==> src/rtl/fetch_sequencer_pkg.sv <==
// fetch_sequencer_pkg: state encoding and reset vector shared by the fetch sequencer, PC register and benches.
package fetch_sequencer_pkg;
  typedef enum logic [1:0] {
    IDLE  = 2'd0,
    FETCH = 2'd1,
    VALID = 2'd2,
    KILL  = 2'd3
  } state_e;
  localparam logic [31:0] RESET_VECTOR = 32'h0040_0000;
endpackage

==> src/rtl/fetch_sequencer.sv <==
// fetch_sequencer: one-outstanding instruction fetch controller driving the PC register,
// instruction memory and a valid/ready handshake to decode, with redirect and halt.
module fetch_sequencer
  import fetch_sequencer_pkg::*;
#(
  parameter int ADDR_W  = 32,
  parameter int PC_STEP = 4
) (
  input  logic              clk_i,
  input  logic              rst_ni,
  input  logic [ADDR_W-1:0] pc_i,
  output logic              pc_wen_o,
  output logic [ADDR_W-1:0] pc_next_o,
  output logic              imem_req_o,
  output logic [ADDR_W-1:0] imem_addr_o,
  input  logic              imem_ack_i,
  input  logic [31:0]       imem_rdata_i,
  output logic              instr_valid_o,
  input  logic              instr_ready_i,
  output logic [31:0]       instr_o,
  output logic [ADDR_W-1:0] instr_pc_o,
  input  logic              redirect_i,
  input  logic [ADDR_W-1:0] redirect_pc_i,
  input  logic              halt_i
);
  state_e            state_q;
  logic [ADDR_W-1:0] fetch_addr_q;
  logic [ADDR_W-1:0] instr_pc_q;
  logic [31:0]       instr_q;
  always_ff @(posedge clk_i or negedge rst_ni) begin
    if (!rst_ni) begin
      state_q      <= IDLE;
      fetch_addr_q <= '0;
      instr_pc_q   <= '0;
      instr_q      <= '0;
    end else begin
      case (state_q)
        IDLE:
          if (!redirect_i && !halt_i) begin
            fetch_addr_q <= pc_i;
            state_q      <= FETCH;
          end
        FETCH:
          if (redirect_i) state_q <= imem_ack_i ? IDLE : KILL;
          else if (imem_ack_i) begin
            instr_q    <= imem_rdata_i;
            instr_pc_q <= fetch_addr_q;
            state_q    <= VALID;
          end
        VALID:
          if (redirect_i) state_q <= IDLE;
          else if (instr_ready_i && !halt_i) begin
            fetch_addr_q <= pc_i;
            state_q      <= FETCH;
          end else if (instr_ready_i) state_q <= IDLE;
        KILL:
          if (imem_ack_i) state_q <= IDLE;
      endcase
    end
  end
  // A redirect always wins the PC write; otherwise only a completed fetch advances it.
  always_comb begin
    pc_wen_o   = redirect_i || (state_q == FETCH && imem_ack_i);
    pc_next_o  = redirect_i ? {redirect_pc_i[ADDR_W-1:2], 2'b00} : fetch_addr_q + ADDR_W'(PC_STEP);
    imem_req_o = state_q == FETCH || state_q == KILL;
  end
  assign imem_addr_o   = fetch_addr_q;
  assign instr_valid_o = state_q == VALID;
  assign instr_o       = instr_q;
  assign instr_pc_o    = instr_pc_q;
endmodule

==> config.mk <==
export PLATFORM = asap7
export DESIGN_NAME = fetch_sequencer
export DESIGN_NICKNAME = d
export VERILOG_FILES = /design/src/rtl/fetch_sequencer_pkg.sv /design/src/rtl/fetch_sequencer.sv
export SDC_FILE = /design/constraint.sdc
export NUM_CORES = 1
export LEC_CHECK = 0
export ABC_AREA = 0
export BUFFER_PORTS_ARGS = -buffer_cell BUFx2_ASAP7_75t_R
export CAP_MARGIN = 15
export CORE_ASPECT_RATIO = 0.6
export CORE_MARGIN = 3
export CORE_UTILIZATION = 45
export CORNER = WC
export CTS_BUF_LIST = BUFx16f_ASAP7_75t_R
export DETAILED_ROUTE_END_ITERATION = 6
export PLACE_DENSITY_LB_ADDON = 0.2
export SETUP_SLACK_MARGIN = 40.0
export SLEW_MARGIN = 20
export SYNTH_ARGS = -nofsm -noshare
export SYNTH_HDL_FRONTEND = slang
export SYNTH_SLANG_ARGS = --single-unit
==> constraint.sdc <==
# times in ps, capacitances in fF
create_clock -name clk_i -period 805 [get_ports clk_i]
set_clock_uncertainty 15 [all_clocks]
set_input_delay 120.75 -clock clk_i [delete_from_list [all_inputs] [get_ports clk_i]]
set_output_delay 120.75 -clock clk_i [all_outputs]
set_load 1 [all_outputs]
Word-level counts from Yosys, hierarchy flattened
Index checks and enable logic that the tools add are counted.
{ "word_totals": {"ff_bits": 98, "output_inout_bits": 131, "word_cells": 41} }
{ "classes": {"add_sub_neg": 1, "n_eq_ne": 9, "muxes": 14, "n_bitwise": 1, "n_reduce_logical": 12} }
{ "ops": {"columns": ["cell", "count"], "rows": [
  ["$mux W32", 4],
  ["$pmux W32 S2", 1],
  ["$add A32 B3 Y32 const B", 1],
  ["$mux W2", 8],
  ["$pmux W2 S4", 1],
  ["$reduce_and A4 Y1", 2],
  ["$ne A2 B2 Y1 const B", 3],
  ["$eq A2 B2 Y1 const B", 2],
  ["$ne A4 B1 Y1 const B", 1],
  ["$logic_and A1 B1 Y1", 3],
  ["$ne A3 B3 Y1 const B", 1],
  ["$reduce_and A3 Y1", 1],
  ["$eq A2 B1 Y1 const B", 1],
  ["$logic_not A1 Y1", 2],
  ["$logic_not A2 Y1", 1],
  ["$logic_or A1 B1 Y1", 2],
  ["$ne A2 B1 Y1 const B", 1],
  ["$reduce_bool A2 Y1", 1],
  ["$not A1 Y1", 1]
]} }

Logic depth before layout (Yosys ltp)
Gate-level depths: netlist of the first run.
{ "depth": {"depth_word": 5, "depth_mapped": 8} }

Worst setup path before layout of the first run
OpenSTA, ideal clock, no wires.
{ "synth_path": {"path_kind": "flip-flop to output port", "from": "register fetch_addr_q[6], in the netlist imem_addr_o[6]", "to": "output port pc_next_o[28]", "arrival_ps": 449.2, "setup_slack_ps": 220.1, "stages_incl_launch_ff": 6, "path_cell_list": "DFFASRHQNx1 -> OR5x2 -> OR4x2 -> OR4x1 -> AND2x2 -> AO22x2"} }
{ "synth_between": {"elab_chain_len": 2} }
{ "synth_lines": {"columns": ["item", "line_no", "rtl"], "rows": [
  ["start: declaration", "fetch_sequencer.sv:27", "logic [ADDR_W-1:0] fetch_addr_q;"],
  ["start signal: assignment", "fetch_sequencer.sv:40", "fetch_addr_q <= pc_i;"],
  ["start signal: assignment", "fetch_sequencer.sv:53", "fetch_addr_q <= pc_i;"],
  ["$add A32 B3 Y32", "fetch_sequencer.sv:64", "pc_next_o = redirect_i ? {redirect_pc_i[ADDR_W-1:2], 2'b00} : fetch_addr_q + ADDR_W'(PC_STEP);"],
  ["$mux W32", "fetch_sequencer.sv:64", null],
  ["end: declaration", "fetch_sequencer.sv:13", "output logic [ADDR_W-1:0] pc_next_o,"]
]} }
No other way between the ends.

Worst setup path in the final report of the first run
{ "layout_path": {"from": "register fetch_addr_q[3], in the netlist imem_addr_o[3]", "to": "output port pc_next_o[22]"} }
Same word-level chain as after synthesis.

==> out/metrics.csv, run 1 <==
stage,metric,value,unit
logic_synthesis,simple-gate share of the synthesized area,21.7,%
placement,# port buffers,230,
global_route,first-pass GRT wire length,3.50,mm
worst_setup_path,FF-to-FF End,instr_o[27],
timing,final hold viol count,0,
worst_setup_path,"slowest stage delay, CP",132,ps
clock_tree,CTS buffer count,9,
floorplan,Ports,233,
drt,total wire length,2.43,mm
logic_synthesis,YS warnings,1,
worst_setup_path,CP Max Fanout,7,
timing,Setup-failing EPs final,0,
drt,Vias/cell,6.51,
worst_setup_path,"Slowest-stage cell, CP",DFFASRHQNx1,
worst_setup_path,RR Startpoint,state_q[0],
pwr,worst ir drop on vdd,1.95,mV
worst_setup_path,critical path launch point,imem_addr_o[3],
logic_synthesis,largest family of logic cells by synthesized area,simple AND/OR/NAND/NOR gates,
drt,M2 WL,795,µm
floorplan,DIE WIDTH,22.9,µm
placement,DP Wirelength,1.98,mm
worst_setup_path,Setup crit end kind,output port,
floorplan,die area,370,µm²
timing,Tcrit/Tclk final,90.6,%
timing,RSZ-0062 raised after global routing,no,
drt,DRT Pass-1 Iters,4,
finish,highest-count cells in the layout ignoring fill and taps,"BUFx2, INVx1, DFFASRHQNx1, TIEHIx1, AO21x1",
drt,WL M4,414,µm
clock_tree,hold_buf cts,0,
status,status,"finished, final reports clean",
global_route,Tot GR Track Use,7.65,%
finish,proportion of layout cells with a drive suffix above 1,40.9,%
logic_synthesis,synth unique cells,31,
clock_tree,CTS sink cnt,98,
drt,Antenna Nets Post-Route,0,
worst_setup_path,Worst R2R Setup Slack,255,ps
placement,RePlAce Congestion,0.547,
global_route,grt total ovfl,0,
logic_synthesis,post-synthesis adder-cell area fraction,0,%
worst_setup_path,arrival time at the worst endpoint,593,ps
finish,"most common cell after layout, fill and taps aside",BUFx2,
flow_run,max cap viols,0,
clock_tree,Worst-Skew Late Latency,67,ps
clock_tree,Resize count post-CTS,0,
drt,Vias,6254,
timing,Max Clk Rate,1.37,GHz
timing,Pins Over Slew Limit,0,
clock_tree,setup bufs post-CTS,0,
timing,max_slew headroom,30.8,%
clock_tree,clock root buffer,BUFx16f,
pwr,Tot Pwr,481,µW
floorplan,die height,16.2,µm
worst_setup_path,stages on the worst setup path,6,
worst_setup_path,Setup CP Type,flop to output port,
timing,Tightest Pin Transition,221,ps
worst_setup_path,crit-path leading delay family,simple AND/OR/NAND/NOR gates,
logic_synthesis,cell count after synthesis,584,
drt,WL M3,962,µm
pwr,Lkg Pwr,0.982,µW
logic_synthesis,register area share after synthesis,48.0,%
clock_tree,CTS tree,built,
logic_synthesis,synthesized cell area,77.3,µm²
worst_hold_path,worst min path class,primary input to flop,
drt,Avg WL per Cell,2.53,µm
worst_setup_path,R2R depth,5,
logic_synthesis,xor/xnor share of the synthesized area,1.49,%
pwr,P per Cell Area,4750,nW/µm²
logic_synthesis,Post-synth top flop,DFFASRHQNx1,
worst_setup_path,critical path required time,669,ps
logic_synthesis,Compound-Gate Fraction of Synth Area,18.5,%
floorplan,core area,164,µm²
finish,utilization after layout,61.9,%
timing,min Tclk post-route,729,ps
clock_tree,Clock transition at path regs,19,ps
worst_setup_path,sequence of cells on the critical path,"OR5x2, OR4x2, OR3x1, OA211x2, AOI21x1, BUFx2",
global_route,vias in the first global route,5712,
finish,diodes inserted,0,
clock_tree,CTS max path bufs,2,
worst_setup_path,Buf/Inv on CP,1,
logic_synthesis,Synth Register Bits,98,
logic_synthesis,ys async rst share,100,%
drt,DR iter-0 viols,99,
worst_setup_path,end of the critical path,pc_next_o[22],
floorplan,number of placement rows,36,
logic_synthesis,Syn Area/Cell,0.132,µm²
timing,setup TNS,0,ps
drt,DRC viols,0,
clock_tree,H-tree Lvls,3,
finish,Synth-to-Final Area Change,31.0,%
global_route,largest net degree at the start of global routing,57,
worst_setup_path,crit start category,flop,
floorplan,Starting Density,47.2,%
finish,net total in the final layout,987,
state kept, by name, indices dropped and copies added, names as in the netlist:
| signal | cells |
|---|---|
| imem_addr_o | 32 |
| instr_o | 32 |
| instr_pc_o | 32 |
| state_q | 2 |
synthesized netlist by cell type, types with 3 or more instances:
cell | count | share of area, %
INVx1 | 100 | 5.7
DFFASRHQNx1 | 98 | 48
AO21x1 | 84 | 9.5
AND2x2 | 47 | 5.3
NAND2x1 | 46 | 5.2
BUFx2 | 40 | 3.8
OA21x2 | 38 | 5.0
NOR2x1 | 36 | 4.1
OR3x1 | 17 | 1.9
OR4x1 | 14 | 1.8
OR2x2 | 10 | 1.1
OAI21x1 | 9 | 1.4
AND3x1 | 8 | 0.90
AO22x1 | 6 | 1.0
OA211x2 | 4 | 0.60
XNOR2x2 | 4 | 0.83
OR4x2 | 3 | 0.45
logic make-up after synthesis:
kind of cell,after synthesis
other,1
buffers and inverters,145
flip-flops,98
AO/OA/AOI/OAI,146
XOR/XNOR,7
AND/OR/NAND/NOR,187
how the worst min path moves through the flow:
stage | start | endpoint | slack (ps) | cells after the start
finish | pc_i[22] | imem_addr_o[22] | 69 | 2
global route | pc_i[13] | imem_addr_o[13] | 66 | 2
CTS | pc_i[22] | imem_addr_o[22] | 67 | 2
detailed placement | instr_o[7] | instr_o[7] | 87 | 2
global placement | instr_o[15] | instr_o[15] | 87 | 2
floorplan | rst_ni | imem_addr_o[0] | 78 | 0
routing by layer:
metal  GRT usage (%)  vias to the layer above
M1                 -                     2343
M2              14.7                     3291
M3              12.7                      461
M4              6.27                      155
M5              4.62                        4
M6                 0                        0
M7                 0                        -
power by group:
| group | switching, µW | internal, µW |
|---|---|---|
| Sequential | 31.1 | 162 |
| Clock | 45.6 | 63.0 |
| Combinational | 81.2 | 97.1 |
final cells by class:
| type | instances | area [µm²] |
|---|---|---|
| clock buffers | 9 | 2.89 |
| clock inverters | 6 | 0.729 |
| fillers | 916 | 62.4 |
| inverters | 100 | 4.37 |
| multi-input cells | 340 | 32.3 |
| flip-flops and latches | 98 | 37.1 |
| well taps | 72 | 2.10 |
| tie cells | 98 | 4.29 |
| repair buffers | 238 | 17.5 |
metrics by stage:
stage          setup slack (ps)  instance area (µm²)  hold slack, ps  std cells
6_report                   75.8                  101            69.2        961
5_1_grt                    60.0                  101            66.3        961
4_1_cts                    80.4                  101            67.2        961
3_5_place_dp                157                 97.7            86.7        946
3_3_place_gp                161                 97.7            86.7        946
2_1_floorplan               220                 81.6            77.5        681
Note: power is estimated with default switching activity, not from simulation.
==> inputs of run 2 (changes only) <==
Settings changed: CORE_UTILIZATION 45 to 54.
==> run 2 against run 1 <==
Compared with the run above:
- core utilization grew 13 points
- clock power about the same
- final cell count fell by 0.21%
- flip-flop and latch count stayed put
- sequential power hardly changed
- largest power group unchanged
- first-iteration DRC count rose by 45%
- final area rose by 0.81%
==> out/metrics.csv, run 2 (synthesized netlist as in run 1, its figures left out) <==
stage,metric,value,unit
status,status,"finished, final reports clean",
clock_tree,clock root buffer,BUFx16f,
clock_tree,Resize count post-CTS,0,
pwr,Lkg Pwr,1.01,µW
clock_tree,CTS sink cnt,98,
worst_setup_path,critical path required time,669,ps
clock_tree,H-tree Lvls,3,
drt,Vias/cell,6.70,
drt,WL M3,935,µm
timing,min Tclk post-route,731,ps
worst_setup_path,Setup crit end kind,output port,
timing,Tightest Pin Transition,203,ps
finish,proportion of layout cells with a drive suffix above 1,41.3,%
timing,setup TNS,0,ps
pwr,worst ir drop on vdd,2.63,mV
worst_setup_path,RR Startpoint,state_q[0],
drt,Antenna Nets Post-Route,0,
floorplan,Starting Density,56.4,%
timing,Setup-failing EPs final,0,
worst_setup_path,arrival time at the worst endpoint,596,ps
global_route,vias in the first global route,5883,
finish,multi-input logic area,32.3,µm²
worst_setup_path,"Slowest-stage cell, CP",DFFASRHQNx1,
worst_setup_path,crit start category,flop,
worst_setup_path,Setup CP Type,flop to output port,
drt,DR iter-0 viols,144,
finish,Synth-to-Final Area Change,32.1,%
worst_setup_path,CP Max Fanout,7,
clock_tree,Clock transition at path regs,18,ps
placement,pre-CTS setup slack,158,ps
floorplan,die height,15.3,µm
finish,net total in the final layout,990,
pwr,P per Cell Area,4750,nW/µm²
worst_setup_path,sequence of cells on the critical path,"OR5x2, OR4x2, OR3x1, OA211x2, AOI21x1, BUFx2",
timing,Fin Hold WS,41.2,ps
drt,M2 WL,717,µm
timing,final hold viol count,0,
worst_setup_path,R2R depth,5,
finish,highest-count cells in the layout ignoring fill and taps,"BUFx2, INVx1, DFFASRHQNx1, TIEHIx1, AO21x1",
drt,DRC viols,0,
finish,"most common cell after layout, fill and taps aside",BUFx2,
timing,final setup margin,73.7,ps
worst_setup_path,Buf/Inv on CP,1,
clock_tree,CTS buffer count,9,
worst_setup_path,crit-path leading delay family,simple AND/OR/NAND/NOR gates,
floorplan,core area,137,µm²
drt,DRT Pass-1 Iters,4,
finish,utilization after layout,74.5,%
drt,Vias,6423,
worst_hold_path,worst min path class,primary input to async pin,
clock_tree,CTS tree,built,
finish,register area,37.1,µm²
finish,diodes inserted,0,
global_route,largest net degree at the start of global routing,67,
timing,max_slew headroom,36.5,%
timing,Tcrit/Tclk final,90.8,%
timing,Max Clk Rate,1.37,GHz
clock_tree,Worst-Skew Late Latency,68,ps
finish,# fillers,765,
placement,DP Wirelength,1.96,mm
clock_tree,setup bufs post-CTS,0,
placement,# port buffers,230,
clock_tree,hold_buf cts,0,
drt,Avg WL per Cell,2.49,µm
flow_run,max cap viols,0,
floorplan,Ports,233,
floorplan,die area,328,µm²
drt,total wire length,2.39,mm
placement,RePlAce Congestion,0.571,
drt,WL M4,459,µm
worst_setup_path,FF-to-FF End,instr_o[24],
global_route,Tot GR Track Use,8.48,%
global_route,first-pass GRT wire length,3.43,mm
floorplan,DIE WIDTH,21.4,µm
timing,Pins Over Slew Limit,0,
clock_tree,CTS max path bufs,2,
pwr,Tot Pwr,485,µW
worst_setup_path,"slowest stage delay, CP",133,ps
global_route,grt total ovfl,0,
timing,RSZ-0062 raised after global routing,no,
floorplan,number of placement rows,33,
worst_setup_path,Worst R2R Setup Slack,306,ps
run 2: power by group:
group	switching (µW)	leakage (µW)	internal, µW
Combinational	82.1	0.701	98.2
Sequential	31.2	0.233	162
Clock	46.7	0.0743	63.8
run 2: worst max-delay path by stage:
| stage | from | endpoint | slack (ps) | cells past startpoint |
|---|---|---|---|---|
| global route | imem_addr_o[6] | pc_next_o[22] | 68 | 6 |
| detailed placement | imem_addr_o[6] | pc_next_o[20] | 158 | 6 |
| CTS | imem_addr_o[6] | pc_next_o[20] | 82 | 6 |
| floorplan | imem_addr_o[6] | pc_next_o[28] | 220 | 5 |
| global placement | imem_addr_o[6] | pc_next_o[22] | 159 | 6 |
| finish | imem_addr_o[6] | pc_next_o[22] | 74 | 6 |
run 2: area by class of cell:
| type | instances | share of cell area (%) |
|---|---|---|
| flip-flops and latches | 98 | 36.4 |
| multi-input cells | 340 | 31.6 |
| repair buffers | 241 | 18.0 |
| inverters | 100 | 4.30 |
| tie cells | 98 | 4.20 |
| clock buffers | 9 | 2.83 |
| well taps | 66 | 1.88 |
| clock inverters | 7 | 0.799 |
run 2: layer usage:
metal,GRT usage [%],share of wire (%),up-vias
M1,-,-,2349
M2,15.8,30,3350
M3,14.3,39,564
M4,6.90,19,160
M5,5.38,12,0
M6,0,0,0
M7,0,0,-
run 2: through the flow:
step,area (µm²),cells
after floorplan,81.6,681
after global placement,97.4,939
after detailed placement,97.4,939
after CTS,101,955
after global routing,102,959
final,102,959
==> inputs of run 3 (changes only) <==
Settings changed: CORE_ASPECT_RATIO 0.6 to 0.8.
Clock period 805 ps to 915 ps, I/O delays scaled along.
==> run 3 against run 2 <==
Compared with the run above:
- routed wire length shrank 1.0%
- die area decreased by 1.2%
- register-to-register slack improved by 110 ps
==> out/metrics.csv, run 3 (synthesized netlist as in run 1, its figures left out) <==
stage,metric,value,unit
status,status,"finished, final reports clean",
drt,Vias,6425,
worst_setup_path,arrival time at the worst endpoint,588,ps
worst_setup_path,Worst R2R Setup Slack,417,ps
worst_setup_path,RR Startpoint,state_q[0],
placement,RePlAce Congestion,0.571,
clock_tree,hold_buf cts,0,
clock_tree,Worst-Skew Late Latency,67,ps
worst_setup_path,critical path launch point,imem_addr_o[2],
drt,WL M3,977,µm
worst_hold_path,worst min path class,primary input to flop,
placement,DP Wirelength,1.93,mm
pwr,P per Cell Area,4150,nW/µm²
floorplan,Starting Density,56.5,%
worst_setup_path,R2R depth,5,
floorplan,die height,16.7,µm
clock_tree,setup bufs post-CTS,0,
clock_tree,CTS max path bufs,2,
timing,max_slew headroom,31.0,%
timing,final hold viol count,0,
timing,setup TNS,0,ps
worst_setup_path,end of the critical path,pc_next_o[28],
timing,Tightest Pin Transition,221,ps
clock_tree,Resize count post-CTS,0,
drt,DR iter-0 viols,87,
timing,Max Clk Rate,1.35,GHz
worst_setup_path,FF-to-FF End,instr_o[26],
finish,diodes inserted,0,
drt,WL M4,417,µm
finish,Synth-to-Final Area Change,31.5,%
finish,highest-count cells in the layout ignoring fill and taps,"BUFx2, INVx1, DFFASRHQNx1, TIEHIx1, AO21x1",
worst_setup_path,CP Max Fanout,8,
floorplan,die area,324,µm²
worst_setup_path,critical path required time,763,ps
finish,# fillers,759,
floorplan,Ports,233,
drt,M2 WL,666,µm
pwr,worst ir drop on vdd,1.56,mV
finish,fin cells,966,
timing,Fin Hold WS,86.3,ps
global_route,Tot GR Track Use,8.64,%
timing,Tcrit/Tclk final,80.9,%
floorplan,number of placement rows,38,
finish,utilization after layout,74.3,%
worst_setup_path,crit start category,flop,
clock_tree,H-tree Lvls,3,
flow_run,max cap viols,0,
floorplan,DIE WIDTH,19.4,µm
timing,Pins Over Slew Limit,0,
clock_tree,Clock transition at path regs,18,ps
finish,net total in the final layout,987,
drt,Antenna Nets Post-Route,0,
timing,Setup-failing EPs final,0,
clock_tree,clock root buffer,BUFx16f,
worst_setup_path,Setup CP Type,flop to output port,
drt,DRT Pass-1 Iters,4,
pwr,Lkg Pwr,0.985,µW
finish,multi-input logic area,32.3,µm²
finish,"most common cell after layout, fill and taps aside",BUFx2,
timing,min Tclk post-route,740,ps
finish,proportion of layout cells with a drive suffix above 1,41.1,%
global_route,first-pass GRT wire length,3.49,mm
drt,Avg WL per Cell,2.45,µm
global_route,vias in the first global route,6084,
drt,total wire length,2.36,mm
placement,Cells after DPL,948,
placement,# port buffers,230,
floorplan,core area,137,µm²
drt,DRC viols,0,
global_route,grt total ovfl,0,
clock_tree,CTS tree,built,
clock_tree,CTS sink cnt,98,
drt,Vias/cell,6.65,
worst_setup_path,Setup crit end kind,output port,
clock_tree,CTS buffer count,9,
finish,register area,37.1,µm²
timing,RSZ-0062 raised after global routing,no,
global_route,largest net degree at the start of global routing,54,
[run 3: cell types whose count changed in the layout (fill, tap and decap cells not counted), moves of 2 or more]
cell	change
BUFx2	-3
BUFx16f	-2
BUFx3	+3
INVx3	+2
[run 3: stage by stage]
stage,power [µW],setup slack [ps],area (µm²)
floorplan,264,314,81.6
global placement,327,215,97.6
detailed placement,331,205,97.6
CTS,426,176,101
global route,439,162,102
finish,422,175,102
[run 3: worst min path at each step]
stage | endpoint | slack, ps | start | cells past startpoint
floorplan | state_q[1] | 82 | state_q[1] | 1
global placement | instr_o[17] | 87 | instr_o[17] | 2
detailed placement | instr_o[21] | 87 | instr_o[21] | 2
CTS | imem_addr_o[19] | 84 | pc_i[19] | 2
global route | imem_addr_o[19] | 84 | pc_i[19] | 2
finish | imem_addr_o[19] | 86 | pc_i[19] | 2
[run 3: worst max-delay path, stage by stage, from the launching register on]
cell         delay [ps]
DFFASRHQNx1         135
OR5x2               108
OR4x2                95
OR4x1                72
AND2x2               37
AO22x2               39
BUFx2                33
[run 3: layout make-up]
type	count	share of cell area, %
clock buffers	9	2.84
clock inverters	7	0.746
inverters	100	4.32
multi-input cells	340	31.7
flip-flops and latches	98	36.5
well taps	76	2.18
tie cells	98	4.22
repair buffers	238	17.4
[run 3: metal layers]
metal / track usage, % / vias up / share of wire [%]
M5: 6.47 / 0 / 13
M3: 15.0 / 532 / 41
M2: 15.1 / 3370 / 28
M1: - / 2343 / -
M7: 0 / - / 0
M4: 6.62 / 180 / 18
M6: 0 / 0 / 0
[run 3: report_power, final]
part,internal (µW),switching [µW]
Clock,55.5,39.3
Combinational,85.7,71.3
Sequential,142,27.0
Total,284,137
